$ cat src/rtl/sfifo_pkg.sv
// sfifo_pkg: default sizing constants and pointer/count width helpers
// shared by the synchronous FIFO, its storage and its bus interface.
package sfifo_pkg;

    localparam int unsigned DEF_WIDTH     = 8;
    localparam int unsigned DEF_DEPTH     = 8;
    localparam int unsigned DEF_AE_THRESH = 1;

    // Address width for a power-of-two depth (at least one bit).
    function automatic int unsigned ptr_w(input int unsigned depth);
        return (depth > 1) ? $clog2(depth) : 1;
    endfunction

    // Occupancy width: one extra bit so the value DEPTH is representable.
    function automatic int unsigned cnt_w(input int unsigned depth);
        return $clog2(depth) + 1;
    endfunction

endpackage

$ cat src/rtl/sfifo_if.sv
// sfifo_if: request/data/status bundle of the synchronous FIFO.
// master = producer/consumer side, slave = FIFO side.
interface sfifo_if
    import sfifo_pkg::*;
#(
    parameter int unsigned WIDTH = DEF_WIDTH,
    parameter int unsigned DEPTH = DEF_DEPTH
);
    localparam int unsigned CW = cnt_w(DEPTH);

    logic             clr;
    logic             wen;
    logic [WIDTH-1:0] data;
    logic             ren;
    logic [WIDTH-1:0] out;
    logic             full;
    logic             empty;
    logic             almost_full;
    logic             almost_empty;
    logic [CW-1:0]    count;
    logic             overflow;
    logic             underflow;

    modport master (
        output clr, wen, data, ren,
        input  out, full, empty, almost_full, almost_empty, count,
               overflow, underflow
    );

    modport slave (
        input  clr, wen, data, ren,
        output out, full, empty, almost_full, almost_empty, count,
               overflow, underflow
    );

endinterface

$ cat src/rtl/sfifo_mem.sv
// sfifo_mem: simple dual-port storage, synchronous write, asynchronous
// read, deliberately without reset.
module sfifo_mem
    import sfifo_pkg::*;
#(
    parameter int unsigned WIDTH = DEF_WIDTH,
    parameter int unsigned DEPTH = DEF_DEPTH
) (
    input  logic                    clk,
    input  logic                    we,
    input  logic [ptr_w(DEPTH)-1:0] waddr,
    input  logic [WIDTH-1:0]        wdata,
    input  logic [ptr_w(DEPTH)-1:0] raddr,
    output logic [WIDTH-1:0]        rdata
);

    logic [WIDTH-1:0] mem_q [DEPTH];

    // Write port: store one word per accepted write.
    always_ff @(posedge clk) begin
        if (we) begin
            mem_q[waddr] <= wdata;
        end
    end

    assign rdata = mem_q[raddr];

endmodule

$ cat src/rtl/sfifo.sv
// sfifo: synchronous FIFO controller (pointers, occupancy, status flags,
// sticky error flags, output register) around sfifo_mem.
// Define SFIFO_FWFT_EN for first-word-fall-through output; otherwise the
// output is registered and loads on each accepted read.
module sfifo
    import sfifo_pkg::*;
#(
    parameter int unsigned WIDTH     = DEF_WIDTH,
    parameter int unsigned DEPTH     = DEF_DEPTH,
    parameter int unsigned AF_THRESH = DEPTH - 2,
    parameter int unsigned AE_THRESH = DEF_AE_THRESH
) (
    input  logic    clk,
    input  logic    rst,
    sfifo_if.slave  bus
);

    localparam int unsigned AW = ptr_w(DEPTH);
    localparam int unsigned CW = cnt_w(DEPTH);

    logic [AW-1:0]    wptr_q, wptr_d;
    logic [AW-1:0]    rptr_q, rptr_d;
    logic [CW-1:0]    count_q, count_d;
    logic             overflow_q, overflow_d;
    logic             underflow_q, underflow_d;
    logic             wr_acc, rd_acc, mem_we;
    logic             full, empty;
    logic [WIDTH-1:0] rd_data;

    assign full  = (count_q == CW'(DEPTH));
    assign empty = (count_q == '0);

    // Accept decisions, pointer/count/error next state; clr overrides all.
    always_comb begin
        wptr_d      = wptr_q;
        rptr_d      = rptr_q;
        count_d     = count_q;
        overflow_d  = overflow_q;
        underflow_d = underflow_q;
        // A simultaneous read frees the slot, so a full FIFO still takes the write.
        wr_acc      = bus.wen && (!full || bus.ren);
        rd_acc      = bus.ren && !empty;
        mem_we      = 1'b0;
        if (bus.clr) begin
            wptr_d      = '0;
            rptr_d      = '0;
            count_d     = '0;
            overflow_d  = 1'b0;
            underflow_d = 1'b0;
        end else begin
            mem_we = wr_acc;
            if (wr_acc) begin
                wptr_d = wptr_q + AW'(1);
            end
            if (rd_acc) begin
                rptr_d = rptr_q + AW'(1);
            end
            case ({wr_acc, rd_acc})
                2'b10:   count_d = count_q + CW'(1);
                2'b01:   count_d = count_q - CW'(1);
                default: count_d = count_q;
            endcase
            overflow_d  = overflow_q  | (bus.wen && !wr_acc);
            underflow_d = underflow_q | (bus.ren && !rd_acc);
        end
    end

    // Controller state registers.
    always_ff @(posedge clk or negedge rst) begin
        if (!rst) begin
            wptr_q      <= '0;
            rptr_q      <= '0;
            count_q     <= '0;
            overflow_q  <= 1'b0;
            underflow_q <= 1'b0;
        end else begin
            wptr_q      <= wptr_d;
            rptr_q      <= rptr_d;
            count_q     <= count_d;
            overflow_q  <= overflow_d;
            underflow_q <= underflow_d;
        end
    end

    sfifo_mem #(
        .WIDTH (WIDTH),
        .DEPTH (DEPTH)
    ) u_mem (
        .clk   (clk),
        .we    (mem_we),
        .waddr (wptr_q),
        .wdata (bus.data),
        .raddr (rptr_q),
        .rdata (rd_data)
    );

`ifdef SFIFO_FWFT_EN
    // Head word is presented directly; nothing valid to show when empty.
    assign bus.out = empty ? '0 : rd_data;
`else
    logic [WIDTH-1:0] out_q, out_d;

    // Output word: load head on accepted read, clear on flush, else hold.
    always_comb begin
        out_d = out_q;
        if (bus.clr) begin
            out_d = '0;
        end else if (rd_acc) begin
            out_d = rd_data;
        end
    end

    // Output register.
    always_ff @(posedge clk or negedge rst) begin
        if (!rst) begin
            out_q <= '0;
        end else begin
            out_q <= out_d;
        end
    end

    assign bus.out = out_q;
`endif

    assign bus.full         = full;
    assign bus.empty        = empty;
    assign bus.almost_full  = (count_q >= CW'(AF_THRESH));
    assign bus.almost_empty = (count_q <= CW'(AE_THRESH));
    assign bus.count        = count_q;
    assign bus.overflow     = overflow_q;
    assign bus.underflow    = underflow_q;

endmodule

$ cat src/flat_wrapper.sv
// flat-port wrapper written by rule: the top's interface ports become plain ports
module sfifo_flat import sfifo_pkg::*;
#(
    parameter int unsigned WIDTH     = DEF_WIDTH,
    parameter int unsigned DEPTH     = DEF_DEPTH,
    parameter int unsigned AF_THRESH = DEPTH - 2,
    parameter int unsigned AE_THRESH = DEF_AE_THRESH
)
  (clk, rst, bus_clr, bus_wen, bus_data, bus_ren, bus_out, bus_full, bus_empty, bus_almost_full, bus_almost_empty, bus_count, bus_overflow, bus_underflow);
  sfifo_if #(.WIDTH(WIDTH), .DEPTH(DEPTH)) bus_i ();
  input  logic clk;
  input  logic rst;
  input wire logic [$bits(bus_i.clr)-1:0] bus_clr;
  input wire logic [$bits(bus_i.wen)-1:0] bus_wen;
  input wire logic [$bits(bus_i.data)-1:0] bus_data;
  input wire logic [$bits(bus_i.ren)-1:0] bus_ren;
  output wire logic [$bits(bus_i.out)-1:0] bus_out;
  output wire logic [$bits(bus_i.full)-1:0] bus_full;
  output wire logic [$bits(bus_i.empty)-1:0] bus_empty;
  output wire logic [$bits(bus_i.almost_full)-1:0] bus_almost_full;
  output wire logic [$bits(bus_i.almost_empty)-1:0] bus_almost_empty;
  output wire logic [$bits(bus_i.count)-1:0] bus_count;
  output wire logic [$bits(bus_i.overflow)-1:0] bus_overflow;
  output wire logic [$bits(bus_i.underflow)-1:0] bus_underflow;
  assign bus_i.clr = bus_clr;
  assign bus_i.wen = bus_wen;
  assign bus_i.data = bus_data;
  assign bus_i.ren = bus_ren;
  assign bus_out = bus_i.out;
  assign bus_full = bus_i.full;
  assign bus_empty = bus_i.empty;
  assign bus_almost_full = bus_i.almost_full;
  assign bus_almost_empty = bus_i.almost_empty;
  assign bus_count = bus_i.count;
  assign bus_overflow = bus_i.overflow;
  assign bus_underflow = bus_i.underflow;
  sfifo #(.WIDTH(WIDTH), .DEPTH(DEPTH), .AF_THRESH(AF_THRESH), .AE_THRESH(AE_THRESH)) u_core (.clk(clk), .rst(rst), .bus(bus_i));
endmodule
$ cat config.mk
export PLATFORM = asap7
export DESIGN_NAME = sfifo_flat
export DESIGN_NICKNAME = d
export VERILOG_FILES = /design/src/rtl/sfifo_pkg.sv /design/src/rtl/sfifo_if.sv /design/src/rtl/sfifo_mem.sv /design/src/rtl/sfifo.sv /design/src/flat_wrapper.sv
export SDC_FILE = /design/constraint.sdc
export NUM_CORES = 1
export LEC_CHECK = 0
export BUFFER_PORTS_ARGS = -buffer_cell BUFx2_ASAP7_75t_R
export CAP_MARGIN = 5
export CORE_MARGIN = 1
export CORE_UTILIZATION = 40
export CORNER = BC
export CTS_CLUSTER_DIAMETER = 25
export DETAILED_ROUTE_END_ITERATION = 6
export PLACE_DENSITY_LB_ADDON = 0.2
export SLEW_MARGIN = 40
export SYNTH_ARGS = -nofsm -noshare
export SYNTH_HDL_FRONTEND = slang
export SYNTH_SLANG_ARGS = --single-unit
$ cat constraint.sdc
# times in ps, capacitances in fF
create_clock -name clk -period 260 [get_ports clk]
set_clock_uncertainty 15 [all_clocks]
set_input_delay 52 -clock clk [delete_from_list [all_inputs] [get_ports clk]]
set_output_delay 52 -clock clk [all_outputs]
set_load 1 [all_outputs]
==> qor.yml <==
status: "finished, final reports clean"
share_comb_of_total_power_pct: 32.0
numCtsBuffers: 9
top_usage_layer: "M2"
grt_overflow: 0
io_pins: 31
routed-wl-m4_um: 63
p_sw_uw: 458
tightest_slew_ps: 111
synth_comb_area_leader: "simple AND/OR/NAND/NOR gates"
dpl_cell_area_um2: 62.4
drc: 0
clk_latency_ps: 48
ff2ff_setup_slack_ps: 38
post-route-cell-area_um2: 64.0
reg2reg_to: "u_core.bus.count[3]"
die_y_um: 14.2
cp_max_fo: 10
power-per-cell-area_nw_per_um2: 21800
cts_tree: "built"
num_vias: 3701
yosysWarningCount: 1
place_hpwl_um: 724
fin_ws_ps: 11.5
globalplace.congestion: 0.519
synthAdderAreaFrac_pct: 0
slew_headroom_pct: 65.3
arrival_ps: 182
synth_seq_area_share_pct: 44.2
critPathBufInv: 2
drv_slew: 0
vias_per_cell: 6.53
intPower_uw: 939
m2_usage_pct: 16.9
synth_cells: 431
grt.total_usage_pct: 7.11
first_pass_iters: 4
wl_per_cell_um: 1.93
h-tree-depth: 3
synth_compound_area_share_pct: 21.4
async_flop_share_pct: 23.8
clockBufferDepth: 2
ir_drop_mv: 3.89
crit_family: "flip-flops"
first_iter_violations: 141
coreArea_um2: 144
reg2reg_from: "u_core.bus.count[0]"
fin_crit_sh_pct: 95.6
fin_crit_ps: 249
die_x_um: 14.2
p_seq_share_pct: 48.6
leakagePower_uw: 0.0354
ys_ff_latch: 84
drive_gt1_share_pct: 23.4
grt_max_degree: 41
final_common_cell: "NOR2x1"
synth_xor_xnor_area_share_pct: 1.13
synth_simple_gate_area_share_pct: 24.7
rsz0062_at_grt: "false"
cts.sinks: 84
die_area_um2: 201
layout.nets: 488
route.antenna.remaining_nets: 0
totalWireLength_um: 1090
setup_violations: 0
cts_setup_buffers: 0
dr_wl_m3_um: 516
first_global_vias: 3446
path_cells: "BUFx3 > AND4x1 > BUFx2"
hold_path.class: "primary input to asynchronous set/reset pin"
syn_area_um2: 59.4
cts_root_buf: "BUFx4"
start_util_pct: 41.2
rows: 44
avgSynthCellArea_um2: 0.138
power.switching_fraction_pct: 32.8
syn_to_final_growth_pct: 7.68
ys.flop_type: "DFFHQNx1"
use_m4_pct: 1.72
path_class: "flop to output pin"
required_ps: 193
endpoint_kind: "output pin"
max_clock_freq_mhz: 4020
critPathMaxStageDelay_ps: 54
final_cell_mix: "NOR2x1, AO21x1, DFFHQNx1"
portBuffers: 30
r2r_cells: 6
clkPwrFrac_pct: 19.4
start_kind: "flop"
clkTransAtPathRegs_ps: 18
grt_pass1_wl_um: 1740
m2_length_um: 483
insertedDiodeCount: 0
cp_slowest_cell: "DFFASRHQNx1"
use_m3_pct: 13.7
hold_viol: 0
cts_resized: 0
ys_types: 35
drv_cap: 0
ctsHoldBuffers: 2
dp_slack_ps: 40.4
setup_tns_ps: 0
[registers in the layout, indices dropped and copies added, names as in the netlist]
signal                cells
u_core.bus.count          4
u_core.bus.out            8
u_core.u_mem.mem_q       64
u_core.rptr_q             3
u_core.bus.overflow       1
u_core.bus.underflow      1
u_core.wptr_q             3
[layout make-up]
type	instances	area, um^2
clock buffers	12	1.22
clock inverters	3	0.175
fillers	731	80.4
inverters	30	1.33
multi-input cells	284	28.0
flip-flops and latches	84	26.2
well taps	88	2.57
tie cells	20	0.875
repair buffers	46	3.56
[worst max path at each step]
| stage | from | slack, ps | end | depth (start not counted) |
|---|---|---|---|---|
| after floorplan | u_core.bus.count[0] | 49 | u_core.rptr_q[2] | 7 |
| after global placement | u_core.bus.count[0] | 40 | u_core.bus.count[3] | 6 |
| after detailed placement | u_core.bus.count[0] | 40 | u_core.bus.count[3] | 6 |
| after CTS | u_core.bus.count[0] | 9 | bus_empty | 3 |
| after global routing | u_core.bus.count[0] | 3 | bus_empty | 3 |
| final | u_core.bus.count[0] | 11 | bus_empty | 3 |
[logic make-up after synthesis]
group,after synthesis
buf+inv,62
other cells,1
simple gates,162
xor+xnor,4
flops,84
compound gates,118
[worst register-to-register path: cells and delay by family, from the launching register on]
kind	cells	stage delay, ps
flip-flops	1	54
AO/OA/AOI/OAI	1	13
AND/OR/NAND/NOR	4	104
buffers and inverters	1	26
[routing by layer]
layer	up-vias	share of wire, %
M6	0	0
M1	1498	-
M2	2033	44
M5	0	2.7
M3	135	47
M4	35	5.8
M7	-	0
[per-stage QoR]
stage	hold slack [ps]	utilization, %	std cells	total power (uW)
global placement	24.1	43.3	550	1140
detailed placement	23.9	43.3	550	1140
global route	6.43	44.3	567	1450
CTS	6.59	44.3	567	1410
floorplan	20.1	-	450	1090
finish	8.46	44.3	567	1400
[synth_stat cells (2+ instances only)]
master | count | area [um^2]
OA211x2 | 10 | 1.17
OAI22x1 | 8 | 1.17
AND3x1 | 11 | 0.962
BUFx6f | 14 | 2.04
OR3x1 | 3 | 0.262
DFFASRHQNx1 | 20 | 7.58
AND4x1 | 5 | 0.510
INVx1 | 29 | 1.27
AO21x2 | 4 | 0.408
NAND2x1 | 44 | 3.85
AO33x2 | 8 | 1.17
AOI21x1 | 9 | 1.05
OA21x2 | 3 | 0.306
DFFHQNx1 | 64 | 18.7
BUFx12f | 2 | 0.525
BUFx2 | 12 | 0.875
AND2x2 | 17 | 1.49
NOR2x1 | 72 | 6.30
BUFx3 | 4 | 0.350
OAI21x1 | 2 | 0.233
OR2x2 | 4 | 0.350
XNOR2x2 | 2 | 0.321
AO21x1 | 65 | 5.69
AOI211x1 | 8 | 1.40
[power by group through the flow]
stage	clock network, uW	registers (uW)	logic (uW)
finish	271	679	447
global route	291	684	472
CTS	277	679	451
detailed placement	0	695	448
global placement	0	696	447
floorplan	0	686	399
No activity file was read; power rests on OpenSTA's default activity.
